<file path="config.mk">
export PLATFORM = ihp-sg13g2
export DESIGN_NAME = snake_game_ctrl
export DESIGN_NICKNAME = d
export VERILOG_FILES = /design/src/rtl/snake_pkg.sv /design/src/rtl/snake_turn_fifo.sv /design/src/rtl/snake_game_ctrl.sv
export SDC_FILE = /design/constraint.sdc
export NUM_CORES = 1
export LEC_CHECK = 0
export ABC_AREA = 1
export BUFFER_PORTS_ARGS = -buffer_cell sg13g2_buf_2
export CAP_MARGIN = 20
export CORE_AREA = 35 35 144 147
export CTS_BUF_LIST = sg13g2_buf_4
export DETAILED_ROUTE_END_ITERATION = 7
export DIE_AREA = 0 0 179 182
export HOLD_SLACK_MARGIN = 0.03
export SYNTH_ARGS = -nofsm -noshare
export SYNTH_HDL_FRONTEND = slang
export SYNTH_HIERARCHICAL = 1
export SYNTH_SLANG_ARGS = --single-unit
</file>
<file path="constraint.sdc">
create_clock -name clk -period 2.3 [get_ports clk]
set_clock_uncertainty 0.2 [all_clocks]
set_input_delay 0.46 -clock clk [delete_from_list [all_inputs] [get_ports clk]]
set_output_delay 0.46 -clock clk [all_outputs]
set_load 0.03 [all_outputs]
</file>
<file path="src/rtl/snake_pkg.sv">
// Shared encodings for the snake game sequencer: directions, command bytes, FSM states.
// Latency: none, declarations and pure functions only.
// Backpressure: not applicable.
package snake_pkg;

  // Direction encoding as seen by the segment datapath
  localparam logic [1:0] DIR_RIGHT = 2'b00;
  localparam logic [1:0] DIR_LEFT  = 2'b01;
  localparam logic [1:0] DIR_UP    = 2'b10;
  localparam logic [1:0] DIR_DOWN  = 2'b11;

  // UART command bytes
  localparam logic [7:0] CMD_START   = 8'h53;
  localparam logic [7:0] CMD_RESTART = 8'h52;
  localparam logic [7:0] CMD_PAUSE   = 8'h50;
  localparam logic [7:0] CMD_UP      = 8'h41;
  localparam logic [7:0] CMD_DOWN    = 8'h42;
  localparam logic [7:0] CMD_RIGHT   = 8'h43;
  localparam logic [7:0] CMD_LEFT    = 8'h44;

  typedef enum logic [2:0] {
    ST_IDLE  = 3'd0,
    ST_CLEAR = 3'd1,
    ST_PLAY  = 3'd2,
    ST_PAUSE = 3'd3,
    ST_OVER  = 3'd4
  } state_t;

  // Opposite direction differs only in the low bit within each axis pair
  function automatic logic [1:0] opposite_dir(input logic [1:0] dir);
    return {dir[1], ~dir[0]};
  endfunction

endpackage

</file>
<file path="src/rtl/snake_turn_fifo.sv">
// Small FIFO of pending turn directions with head and tail peek.
// Latency: push visible at head/tail the cycle after it is written; pop is immediate.
// Backpressure: caller must not push when full unless popping in the same cycle.
module snake_turn_fifo
  import snake_pkg::*;
#(
  parameter int DEPTH = 2
) (
  input  logic       clk,
  input  logic       rstn,
  input  logic       push,
  input  logic [1:0] push_dir,
  input  logic       pop,
  input  logic       flush,
  output logic       full,
  output logic       empty,
  output logic [1:0] head,
  output logic [1:0] tail
);

  localparam int AW = $clog2(DEPTH);

  logic [1:0]    mem [DEPTH];
  logic [AW:0]   wr_ptr;
  logic [AW:0]   rd_ptr;
  logic [AW-1:0] tail_idx;

  // Extra pointer bit distinguishes full from empty when the indices match
  assign empty    = (wr_ptr == rd_ptr);
  assign full     = (wr_ptr[AW] != rd_ptr[AW]) && (wr_ptr[AW-1:0] == rd_ptr[AW-1:0]);
  assign tail_idx = wr_ptr[AW-1:0] - AW'(1);
  assign head     = mem[rd_ptr[AW-1:0]];
  assign tail     = mem[tail_idx];

  // Storage: write the pushed direction at the write index
  always_ff @(posedge clk or negedge rstn) begin
    if (!rstn) begin
      for (int i = 0; i < DEPTH; i++) mem[i] <= DIR_RIGHT;
    end else if (push && !flush) begin
      mem[wr_ptr[AW-1:0]] <= push_dir;
    end
  end

  // Pointers: flush empties the queue, otherwise advance on push/pop
  always_ff @(posedge clk or negedge rstn) begin
    if (!rstn) begin
      wr_ptr <= '0;
      rd_ptr <= '0;
    end else if (flush) begin
      wr_ptr <= '0;
      rd_ptr <= '0;
    end else begin
      if (push) wr_ptr <= wr_ptr + (AW+1)'(1);
      if (pop)  rd_ptr <= rd_ptr + (AW+1)'(1);
    end
  end

endmodule

</file>
<file path="src/rtl/snake_game_ctrl.sv">
// Snake game sequencer: UART command decode, game FSM, turn filter/queue, step pacing, score.
// Latency: command effect visible 2 cycles after rx_valid rise; move_en 1 cycle after the step tick.
// Backpressure: turn_valid/turn_dir hold until turn_ready; queued turns wait for the next step slot.
module snake_game_ctrl
  import snake_pkg::*;
#(
  parameter int STEP_FRAMES  = 1,
  parameter int TURN_Q_DEPTH = 2,
  parameter int SCORE_W      = 16
) (
  input  logic               clk,
  input  logic               rstn,
  input  logic [7:0]         rx_data,
  input  logic               rx_valid,
  input  logic               frame_tick,
  input  logic               collision,
  input  logic               turn_ready,
  output logic               turn_valid,
  output logic [1:0]         turn_dir,
  output logic               move_en,
  output logic               snake_clear,
  output logic               playing,
  output logic               game_over,
  output logic [SCORE_W-1:0] score,
  output logic [1:0]         cur_dir
);

  localparam logic [7:0] STEP_LAST = 8'(STEP_FRAMES - 1);

  state_t              state_q;
  state_t              state_d;
  logic                rx_valid_q;
  logic                cmd_vld_q;
  logic [7:0]          cmd_byte_q;
  logic                cmd_start;
  logic                cmd_restart;
  logic                cmd_pause;
  logic                cmd_arrow;
  logic [1:0]          cmd_dir;
  logic [7:0]          step_cnt_q;
  logic                move_q;
  logic                slot_q;
  logic                coll_q;
  logic [SCORE_W-1:0]  score_q;
  logic [1:0]          cur_dir_q;
  logic                in_play;
  logic                in_clear;
  logic                step_hit;
  logic                resume;
  logic                q_full;
  logic                q_empty;
  logic                q_push;
  logic                q_pop;
  logic [1:0]          q_head;
  logic [1:0]          q_tail;
  logic [1:0]          ref_dir;

  // Register rx_valid and capture the byte on its rising edge
  always_ff @(posedge clk or negedge rstn) begin
    if (!rstn) begin
      rx_valid_q <= 1'b0;
      cmd_vld_q  <= 1'b0;
      cmd_byte_q <= 8'h00;
    end else begin
      rx_valid_q <= rx_valid;
      cmd_vld_q  <= rx_valid && !rx_valid_q;
      if (rx_valid && !rx_valid_q) cmd_byte_q <= rx_data;
    end
  end

  // Decode the captured byte into one command class
  always_comb begin
    cmd_start   = 1'b0;
    cmd_restart = 1'b0;
    cmd_pause   = 1'b0;
    cmd_arrow   = 1'b0;
    cmd_dir     = DIR_RIGHT;
    if (cmd_vld_q) begin
      case (cmd_byte_q)
        CMD_START:   cmd_start   = 1'b1;
        CMD_RESTART: cmd_restart = 1'b1;
        CMD_PAUSE:   cmd_pause   = 1'b1;
        CMD_UP:      begin cmd_arrow = 1'b1; cmd_dir = DIR_UP;    end
        CMD_DOWN:    begin cmd_arrow = 1'b1; cmd_dir = DIR_DOWN;  end
        CMD_RIGHT:   begin cmd_arrow = 1'b1; cmd_dir = DIR_RIGHT; end
        CMD_LEFT:    begin cmd_arrow = 1'b1; cmd_dir = DIR_LEFT;  end
        default:     ;
      endcase
    end
  end

  // FSM state register
  always_ff @(posedge clk or negedge rstn) begin
    if (!rstn) state_q <= ST_IDLE;
    else       state_q <= state_d;
  end

  // FSM next state and state-derived status outputs; commands outrank the collision check
  always_comb begin
    state_d     = state_q;
    snake_clear = 1'b0;
    playing     = 1'b0;
    game_over   = 1'b0;
    case (state_q)
      ST_IDLE: begin
        if (cmd_start || cmd_restart) state_d = ST_CLEAR;
      end
      ST_CLEAR: begin
        snake_clear = 1'b1;
        state_d     = ST_PLAY;
      end
      ST_PLAY: begin
        playing = 1'b1;
        if (cmd_restart)              state_d = ST_CLEAR;
        else if (cmd_pause)           state_d = ST_PAUSE;
        else if (coll_q && frame_tick) state_d = ST_OVER;
      end
      ST_PAUSE: begin
        if (cmd_restart)    state_d = ST_CLEAR;
        else if (cmd_pause) state_d = ST_PLAY;
      end
      ST_OVER: begin
        game_over = 1'b1;
        if (cmd_restart || cmd_start) state_d = ST_CLEAR;
      end
      default: state_d = ST_IDLE;
    endcase
  end

  assign in_play  = (state_q == ST_PLAY);
  assign in_clear = (state_q == ST_CLEAR);
  assign resume   = (state_q == ST_PAUSE) && (state_d == ST_PLAY);
  // A step only fires if the FSM stays in PLAY, so P/R/game-over suppress it
  assign step_hit = in_play && (state_d == ST_PLAY) && frame_tick && (step_cnt_q == STEP_LAST);

  // Frame counter within the current step
  always_ff @(posedge clk or negedge rstn) begin
    if (!rstn) begin
      step_cnt_q <= 8'd0;
    end else if (in_clear) begin
      step_cnt_q <= 8'd0;
    end else if (in_play && frame_tick) begin
      step_cnt_q <= (step_cnt_q == STEP_LAST) ? 8'd0 : step_cnt_q + 8'd1;
    end
  end

  // Step pulse register feeding move_en one cycle after the completing tick
  always_ff @(posedge clk or negedge rstn) begin
    if (!rstn)         move_q <= 1'b0;
    else if (in_clear) move_q <= 1'b0;
    else               move_q <= step_hit;
  end

  assign move_en = move_q && in_play;

  // Saturating score, one per completed step
  always_ff @(posedge clk or negedge rstn) begin
    if (!rstn)                           score_q <= '0;
    else if (in_clear)                   score_q <= '0;
    else if (move_en && score_q != '1)   score_q <= score_q + SCORE_W'(1);
  end

  // Turn slot: one issue permitted per step; a new step re-arms it
  always_ff @(posedge clk or negedge rstn) begin
    if (!rstn) begin
      slot_q <= 1'b0;
    end else if (in_clear) begin
      slot_q <= 1'b0;
    end else begin
      if (q_pop)   slot_q <= 1'b0;
      if (move_en) slot_q <= 1'b1;
    end
  end

  // Direction last handed to the datapath
  always_ff @(posedge clk or negedge rstn) begin
    if (!rstn)         cur_dir_q <= DIR_RIGHT;
    else if (in_clear) cur_dir_q <= DIR_RIGHT;
    else if (q_pop)    cur_dir_q <= q_head;
  end

  // Sticky collision latch, re-armed by restart or by resuming from pause
  always_ff @(posedge clk or negedge rstn) begin
    if (!rstn)                       coll_q <= 1'b0;
    else if (in_clear || resume)     coll_q <= 1'b0;
    else if (in_play && collision)   coll_q <= 1'b1;
  end

  // Filter compares against the newest queued turn, falling back to the current heading
  assign ref_dir    = q_empty ? cur_dir_q : q_tail;
  assign turn_valid = in_play && slot_q && !q_empty;
  assign turn_dir   = turn_valid ? q_head : DIR_RIGHT;
  assign q_pop      = turn_valid && turn_ready;
  assign q_push     = in_play && cmd_arrow
                   && (cmd_dir != ref_dir)
                   && (cmd_dir != opposite_dir(ref_dir))
                   && (!q_full || q_pop);

  assign score   = score_q;
  assign cur_dir = cur_dir_q;

  snake_turn_fifo #(
    .DEPTH (TURN_Q_DEPTH)
  ) u_turn_fifo (
    .clk      (clk),
    .rstn     (rstn),
    .push     (q_push),
    .push_dir (cmd_dir),
    .pop      (q_pop),
    .flush    (in_clear),
    .full     (q_full),
    .empty    (q_empty),
    .head     (q_head),
    .tail     (q_tail)
  );

endmodule
</file>
==> run_results.csv, run 1 <==
group,metric,value,unit
placement,place_ws,158,ps
route,wire_per_inst,22.6,um
route,num_vias,2233,
sta,worst_slew_pin_slew,364,ps
layout,multiInputGateArea,1910,sq um
sta,fin_crit_sh,92.3,%
clocking,clk_root_buffer_cell,"buf_4",
min_path,hp-start,"u_turn_fifo/mem[3]$_DFFE_PN0P_",
route,metal2_length,4470,um
setup_path,slowest_stage,"dfrbpq_1",
layout,diodes,0,
setup_path,reg2reg_from,"score[0]$_DFFE_PN0P_",
setup_path,critical_path.max_stage_delay,220,ps
layout,final-seq-area,2450,sq um
run_status,status,"completed",
setup_path,worstPathArrival,2030,ps
grt,grt_max_degree,9,
setup_path,startpoint_type,"register",
min_path,whs_path_depth,2,
sta,setup_viol,0,
clocking,cts_max_level,3,
setup_path,cp_cell_sequence,"nand2_2 > nor3_2 > nand4_1 > nor3_2 > nand4_1 > nor3_2 > nand3_1 > buf_1 > buf_1 > buf_1 > nand4_1 > nand2_1",
setup_path,reg2regPathDepth,12,
route,routed_via_density,5.74,
clocking,cts_resized,0,
setup_path,crit_fanout,6,
grt,grt_pass1_wl,13800,um
die,row_count,28,
clocking,clock-sinks,50,
grt,track_usage,3.67,%
clocking,tritoncts,"built",
sta,max_slew_margin,85.5,%
sta,holdWs,93.1,ps
layout,fillCellCount,710,
min_path,hp-class,"reg -> reg",
route,dr_wl_metal4,121,um
clocking,postCtsHoldBufs,0,
placement,place_area,5120,sq um
setup_path,ff2ff_setup_slack,180,ps
die,dieArea,32600,sq um
die,chipHeight,182,um
job,maxCapViolCount,0,
die,start_util,41.2,%
sta,hold_violations,0,
route,ant_nets,0,
placement,placement.io_buffers,38,
clocking,clock_latency,230,ps
sta,worst_slack,176,ps
layout,drive_gt1_share,14.9,%
die,dieWidth,179,um
layout,postLayoutCellArea,5320,sq um
setup_path,end_kind,"register",
route,totalWireLength,8780,um
layout,area_growth,11.8,%
clocking,cts_buffer_depth,2,
grt,grt_pass1_vias,2194,
synthesis,syn_nets,334,
layout,nNetsFinal,399,
min_path,hold_end,"u_turn_fifo/mem[3]$_DFFE_PN0P_",
power,p_leak,0.407,uW
synthesis,syn_area_per_cell,14.9,sq um
grt,antenna_found_initial,0,
die,taps,0,
power,power.total,1640,uW
setup_path,critPathLaunch,"score[0]$_DFFE_PN0P_",
layout,fin_cells,389,
power,peakVddDrop,0.00499,V
die,ios,39,
placement,dp.cells,370,
route,drc,0,
clocking,cts_buffers,9,
die,coreArea,11500,sq um
route,route.metal3.wl,4180,um
setup_path,r2r_end,"score[2]$_DFFE_PN0P_",
placement,dp_hpwl,6880,um
sta,drv_fanout,0,
grt,grt_overflow,0,
synthesis,syn_area,4760,sq um
sta,slew_viol_final,0,
route,detailedRoute.firstPassIterationCount,4,
setup_path,required,2210,ps
setup_path,worst-setup-path-type,"reg -> reg",
power,power_density,309,nW/um^2
synthesis,ys_warn_count,4,
clocking,clk_pin_slew_worst_paths,50,ps
synthesis,syn_inst,320,
route,drt_iter0_markers,79,
sta,max_freq,0.471,GHz
sta,min_period,2120,ps
placement,place_congestion,0.507,
## critical path, delay by kind of cell (launching register included)
kind                   cells  cell delay (ps)
and+or+nand+nor            9             1180
buffers and inverters      3              410
DFF                        1              220
## layout by cell type (no fill, tap or decap)
| master | count |
|---|---|
| nor2b_1 | 5 |
| xor2_1 | 3 |
| nor3_1 | 13 |
| nor2b_2 | 1 |
| nand2_1 | 61 |
| o21ai_1 | 18 |
| mux2_1 | 3 |
| nand3b_1 | 1 |
| inv_1 | 54 |
| and3_1 | 2 |
| nor4_1 | 4 |
| inv_2 | 1 |
| a21oi_1 | 7 |
| buf_4 | 9 |
| nor3_2 | 3 |
| buf_1 | 24 |
| nor2_1 | 29 |
| nand2_2 | 4 |
| or2_1 | 1 |
| inv_4 | 1 |
| dfrbpq_1 | 50 |
| nor2_2 | 1 |
| nand2b_1 | 7 |
| a21o_1 | 1 |
| a221oi_1 | 1 |
| nand4_1 | 19 |
| nand3_1 | 27 |
| buf_2 | 38 |
| xnor2_1 | 1 |
## metrics by stage
stage	utilization [%]	TNS, ps
floorplan	-	0
global placement	44.4	0
detailed placement	44.4	0
CTS	45.8	0
global route	46.1	-3.17
finish	46.1	0
## flip-flops by register name, summed over array words and instances, names as in the netlist
signal / cells
cmd_byte_q: 8
cmd_vld_q: 1
coll_q: 1
cur_dir: 2
move_q: 1
rx_valid_q: 1
score: 16
slot_q: 1
state_q: 3
step_cnt_q: 8
u_turn_fifo/mem: 4
u_turn_fifo/rd_ptr: 2
u_turn_fifo/wr_ptr: 2
## layout make-up
cell class              count  share of cell area, %
flip-flops and latches     50                   46.1
multi-input cells         212                   35.8
repair buffers             62                   9.76
inverters                  50                   5.26
clock buffers               9                   2.46
clock inverters             6                  0.614
## layer usage
metal   GRT usage [%]  share of wire (%)  up-vias
Metal1              -                  -     1223
Metal2           8.36                 51      981
Metal3           6.47                 48       29
Metal4              0                1.4        0
Metal5              0                  0        -
## worst max path at each step
| stage | slack [ps] | depth (start not counted) | endpoint |
|---|---|---|---|
| 3_3_place_gp | 290 | 12 | score[0]$_DFFE_PN0P_ |
| 5_1_grt | -3 | 12 | score[0]$_DFFE_PN0P_ |
| 2_1_floorplan | 240 | 9 | u_turn_fifo/mem[0]$_DFFE_PN0P_ |
| 3_5_place_dp | 160 | 12 | score[2]$_DFFE_PN0P_ |
| 4_1_cts | 120 | 12 | score[2]$_DFFE_PN0P_ |
| 6_report | 180 | 12 | score[2]$_DFFE_PN0P_ |
## where the power goes
part           switching (uW)  internal, uW
sequential               12.9          1200
clock                     193           152
combinational            46.5          31.1
total                     253          1390
## timing repair
item	CTS	global route
setup buffers	0	4
setup endpoints to repair	0	12
endpoints found under the hold margin	0	0
(Power assumes the default switching activity.)
==> run 2, diff against run 1 <==
--- a/config.mk
+++ b/config.mk
@@ -5,14 +5,14 @@
 export SDC_FILE = /design/constraint.sdc
 export NUM_CORES = 1
 export LEC_CHECK = 0
-export ABC_AREA = 1
 export BUFFER_PORTS_ARGS = -buffer_cell sg13g2_buf_2
 export CAP_MARGIN = 20
-export CORE_AREA = 35 35 144 147
+export CORE_AREA = 35 35 143 146
 export CTS_BUF_LIST = sg13g2_buf_4
 export DETAILED_ROUTE_END_ITERATION = 7
-export DIE_AREA = 0 0 179 182
+export DIE_AREA = 0 0 178 181
 export HOLD_SLACK_MARGIN = 0.03
+export REMOVE_ABC_BUFFERS = 1
 export SYNTH_ARGS = -nofsm -noshare
 export SYNTH_HDL_FRONTEND = slang
 export SYNTH_HIERARCHICAL = 1
==> run_results.csv, run 2 <==
group,metric,value,unit
route,metal2_length,4460,um
run_status,status,"completed",
clocking,clk_root_buffer_cell,"buf_4",
layout,most-common-layout-cells,"dfrbpq_1 (50), buf_2 (38), nor2_1 (30), nand2_1 (23), inv_1 (21)",
route,totalWireLength,8460,um
setup_path,worstPathArrival,1310,ps
grt,antenna_found_initial,0,
die,row_count,28,
setup_path,worst-setup-path-type,"reg -> out",
clocking,clock-sinks,50,
placement,place_ws,422,ps
clocking,cts_setup_buffers,0,
synthesis,ys_warn_count,4,
die,start_util,40.9,%
route,drc,0,
clocking,clock_latency,230,ps
synthesis,syn_inst,266,
sta,grt_setup_unrepaired,"false",
sta,worst_slew_pin_slew,303,ps
clocking,cts_buffers,9,
sta,worst_slack,335,ps
clocking,cts_max_level,3,
layout,final_util,45.6,%
grt,grt_overflow,0,
placement,dp_hpwl,6690,um
sta,fin_crit_sh,85.4,%
layout,final_common_cell,"dfrbpq_1",
placement,placement.io_buffers,38,
setup_path,startpoint_type,"register",
die,coreArea,11400,sq um
sta,setup_viol,0,
setup_path,reg2regPathDepth,9,
sta,drv_fanout,0,
sta,final.setup.tns,0,ps
layout,drive_gt1_share,16.6,%
clocking,cts_resized,0,
min_path,hp-class,"reg -> reg",
power,peakVddDrop,0.00600,V
route,route.metal3.wl,3930,um
clocking,tritoncts,"built",
sta,slew_viol_final,0,
die,dieArea,32200,sq um
layout,diodes,0,
layout,nNetsFinal,336,
placement,place_congestion,0.505,
die,taps,0,
route,num_vias,1952,
setup_path,ff2ff_setup_slack,400,ps
die,chipHeight,181,um
route,maxUsedRoutingLayer,"Metal4",
layout,fillCellCount,693,
setup_path,crit_fanout,6,
route,routed_via_density,5.99,
grt,track_usage,3.62,%
min_path,hp-start,"slot_q$_DFFE_PN0P_",
sta,max_slew_margin,87.9,%
power,power_density,328,nW/um^2
grt,grt_pass1_vias,1992,
grt,grt_pass1_wl,13200,um
min_path,whs_path_depth,2,
route,dr_wl_metal4,80,um
clocking,cts_buffer_depth,2,
power,p_leak,0.408,uW
sta,min_period,1970,ps
synthesis,syn_area_per_cell,17.5,sq um
synthesis,syn_area,4660,sq um
route,detailedRoute.firstPassIterationCount,4,
clocking,clk_pin_slew_worst_paths,50,ps
layout,fin_cells,326,
sta,hold_violations,0,
sta,max_freq,0.509,GHz
route,ant_nets,0,
layout,area_growth,11.3,%
die,ios,39,
placement,dp.cells,311,
min_path,hold_end,"slot_q$_DFFE_PN0P_",
layout,largest_reg_flops,16,
route,drt_iter0_markers,106,
setup_path,reg2reg_from,"u_turn_fifo/wr_ptr[0]$_DFFE_PN0P_",
clocking,postCtsHoldBufs,0,
route,wire_per_inst,26.0,um
grt,grt_max_degree,9,
power,power.total,1700,uW
job,maxCapViolCount,0,
die,dieWidth,178,um
setup_path,end_kind,"primary output",
setup_path,r2r_end,"u_turn_fifo/mem[2]$_DFFE_PN0P_",
setup_path,required,1640,ps
## run 2: how the worst max path moves through the flow
stage,end,cells past startpoint,slack [ps],from
floorplan,u_turn_fifo/mem[2]$_DFFE_PN0P_,9,410,u_turn_fifo/wr_ptr[0]$_DFFE_PN0P_
global placement,u_turn_fifo/mem[2]$_DFFE_PN0P_,9,520,u_turn_fifo/wr_ptr[0]$_DFFE_PN0P_
detailed placement,u_turn_fifo/mem[2]$_DFFE_PN0P_,9,420,u_turn_fifo/wr_ptr[0]$_DFFE_PN0P_
CTS,turn_dir[0],5,320,u_turn_fifo/wr_ptr[0]$_DFFE_PN0P_
global route,turn_dir[1],5,230,u_turn_fifo/wr_ptr[0]$_DFFE_PN0P_
finish,turn_dir[1],5,330,u_turn_fifo/wr_ptr[0]$_DFFE_PN0P_
## run 2: area by class of cell
type	count	area (sq um)	area share [%]
multi-input cells	193	2040	39.3
repair buffers	53	454	8.75
flip-flops and latches	50	2450	47.3
clock inverters	6	32.7	0.630
clock buffers	9	131	2.52
inverters	15	81.6	1.58
## run 2: metal layers
metal   up-vias  track usage (%)
Metal1     1062                -
Metal2      869             8.68
Metal3       21             6.05
Metal4        0                0
Metal5        -                0
## run 2: power breakdown
| part | internal, uW | switching [uW] | total, uW |
|---|---|---|---|
| clock | 152 | 197 | 350 |
| sequential | 1220 | 25.4 | 1240 |
| combinational | 53.5 | 52.1 | 106 |
| total | 1420 | 274 | 1700 |
## run 2: stage by stage
stage | instance area (sq um) | hold WS, ps
floorplan | 4570 | 70.2
global route | 5180 | 90.5
global placement | 5020 | 85.9
finish | 5180 | 99.0
CTS | 5180 | 101
detailed placement | 5020 | 90.9
## run 2: worst max-delay path, cell delays in order (launching register included)
cell	delay, ps
dfrbpq_1	270
xor2_1	170
nor2_1	100
nor4_2	240
and2_1	160
buf_2	120
==> run 3, diff against run 2 <==
--- a/config.mk
+++ b/config.mk
@@ -5,12 +5,13 @@
 export SDC_FILE = /design/constraint.sdc
 export NUM_CORES = 1
 export LEC_CHECK = 0
+export ABC_AREA = 1
 export BUFFER_PORTS_ARGS = -buffer_cell sg13g2_buf_2
 export CAP_MARGIN = 20
-export CORE_AREA = 35 35 143 146
+export CORE_AREA = 35 35 144 147
 export CTS_BUF_LIST = sg13g2_buf_4
 export DETAILED_ROUTE_END_ITERATION = 7
-export DIE_AREA = 0 0 178 181
+export DIE_AREA = 0 0 179 182
 export HOLD_SLACK_MARGIN = 0.03
 export REMOVE_ABC_BUFFERS = 1
 export SYNTH_ARGS = -nofsm -noshare
==> run_results.csv, run 3 (synthesized netlist as in run 1, its figures left out) <==
group,metric,value,unit
sta,worst_slew_pin_slew,345,ps
grt,track_usage,3.83,%
power,clkPwrFrac,21.0,%
layout,largest_reg_flops,16,
min_path,hp-class,"reg -> reg",
layout,diodes,0,
sta,drv_fanout,0,
die,ios,39,
clocking,cts_buffer_depth,2,
sta,min_period,2020,ps
sta,setup_viol,0,
route,totalWireLength,8790,um
route,drt_iter0_markers,60,
setup_path,required,2210,ps
sta,slew_viol_final,0,
power,p_comb_share,4.8,%
die,taps,0,
layout,most-common-layout-cells,"nand2_1 (61), inv_1 (54), dfrbpq_1 (50), buf_2 (39), nor2_1 (29)",
setup_path,reg2reg_from,"score[0]$_DFFE_PN0P_",
setup_path,crit_fanout,8,
route,num_vias,2174,
power,p_leak,0.406,uW
route,metal2_length,4710,um
route,wire_per_inst,22.7,um
die,dieArea,32600,sq um
die,chipHeight,182,um
setup_path,startpoint_type,"register",
die,start_util,41.2,%
power,p_sw,251,uW
sta,hold_violations,0,
setup_path,critPathLaunch,"score[0]$_DFFE_PN0P_",
sta,final.setup.tns,0,ps
sta,grt_setup_unrepaired,"false",
clocking,cts_max_level,3,
sta,max_slew_margin,86.2,%
layout,multiInputGateArea,1910,sq um
job,maxCapViolCount,0,
layout,final-seq-area,2450,sq um
clocking,tritoncts,"built",
grt,grt_overflow,0,
clocking,cts_buffers,9,
layout,drive_gt1_share,15.2,%
clocking,clk_root_buffer_cell,"buf_4",
clocking,clock-sinks,50,
clocking,clk_pin_slew_worst_paths,50,ps
die,coreArea,11500,sq um
die,row_count,28,
power,power_density,309,nW/um^2
grt,grt_max_degree,9,
route,drc,0,
route,routed_via_density,5.62,
sta,fin_crit_sh,87.7,%
setup_path,ff2ff_setup_slack,280,ps
setup_path,endpoint,"score[2]$_DFFE_PN0P_",
die,dieWidth,179,um
setup_path,reg2regPathDepth,12,
sta,max_freq,0.496,GHz
power,power.total,1640,uW
run_status,status,"completed",
power,seq_power_share,74.2,%
placement,dp_hpwl,7010,um
route,route.metal3.wl,4000,um
grt,grt_pass1_wl,14400,um
power,peakVddDrop,0.00319,V
layout,fillCellCount,716,
layout,nNetsFinal,397,
grt,grt_pass1_vias,2316,
route,dr_wl_metal4,67,um
layout,area_growth,11.5,%
clocking,clock_latency,230,ps
power,p_int,1390,uW
placement,placement.io_buffers,38,
grt,antenna_found_initial,0,
setup_path,worstPathArrival,1930,ps
setup_path,r2r_end,"score[2]$_DFFE_PN0P_",
route,detailedRoute.firstPassIterationCount,4,
placement,place_congestion,0.500,
route,ant_nets,0,
setup_path,worst-setup-path-type,"reg -> reg",
clocking,postCtsHoldBufs,0,
layout,final_common_cell,"nand2_1",
setup_path,end_kind,"register",
power,sw_frac_of_total,15.3,%
run 3: layer usage:
layer   track usage, %  part of all wire [%]  up-vias
Metal5               0                  0.14        -
Metal4               0                  0.76        2
Metal3            6.45                    45       24
Metal2            9.09                    54      933
Metal1               -                     -     1215
run 3: worst min-delay path by stage:
stage / start / end / slack (ps) / cells after the start
2_1_floorplan: u_turn_fifo/mem[0]$_DFFE_PN0P_ / u_turn_fifo/mem[0]$_DFFE_PN0P_ / 70 / 2
3_3_place_gp: u_turn_fifo/mem[0]$_DFFE_PN0P_ / u_turn_fifo/mem[0]$_DFFE_PN0P_ / 80 / 2
3_5_place_dp: u_turn_fifo/mem[0]$_DFFE_PN0P_ / u_turn_fifo/mem[0]$_DFFE_PN0P_ / 80 / 2
4_1_cts: u_turn_fifo/mem[0]$_DFFE_PN0P_ / u_turn_fifo/mem[0]$_DFFE_PN0P_ / 100 / 2
5_1_grt: rx_valid / rx_valid_q$_DFF_PN0_ / 90 / 1
6_report: u_turn_fifo/mem[0]$_DFFE_PN0P_ / u_turn_fifo/mem[0]$_DFFE_PN0P_ / 90 / 2
run 3: final cells by class:
cell class	instances	share of cell area [%]
Sequential cell	50	46.2
Multi-Input combinational cell	212	35.9
Timing Repair Buffer	60	9.54
Inverter	50	5.27
Clock buffer	9	2.46
Clock inverter	6	0.616
run 3: what timing repair did:
item,in CTS,in global routing
setup endpoints to repair,0,9
setup buffers,0,3
resized for setup,0,0
run 3: stage by stage:
stage                     worst slack [ps]  area, sq um  hold slack (ps)  instances  util [%]
final                                  284         5300             95.0        387      46.0
after global routing                  75.4         5300             92.9        387      46.0
after CTS                              201         5280             98.5        384      45.8
after detailed placement               225         5120             83.3        369      44.4
after global placement                 288         5120             76.9        369      44.4
after floorplan                        159         4630             65.4        312         -
run 3: power groups by stage:
stage	Clock (uW)	Sequential [uW]	Combinational (uW)
after floorplan	0	1240	39.0
after global placement	0	1230	79.8
after detailed placement	0	1230	80.3
after CTS	357	1220	80.8
after global routing	387	1220	90.2
final	345	1220	78.5
run 3: worst max-delay path, stage by stage (launching register included):
cell and delay [ps]:
dfrbpq_1 220, nand2_2 100, nor3_2 100, nand4_1 110, buf_2 120, nor3_2 120
nand4_1 200, nor3_2 140, nand3_1 130, buf_1 160, buf_1 170, nand4_1 70
nand2_1 60
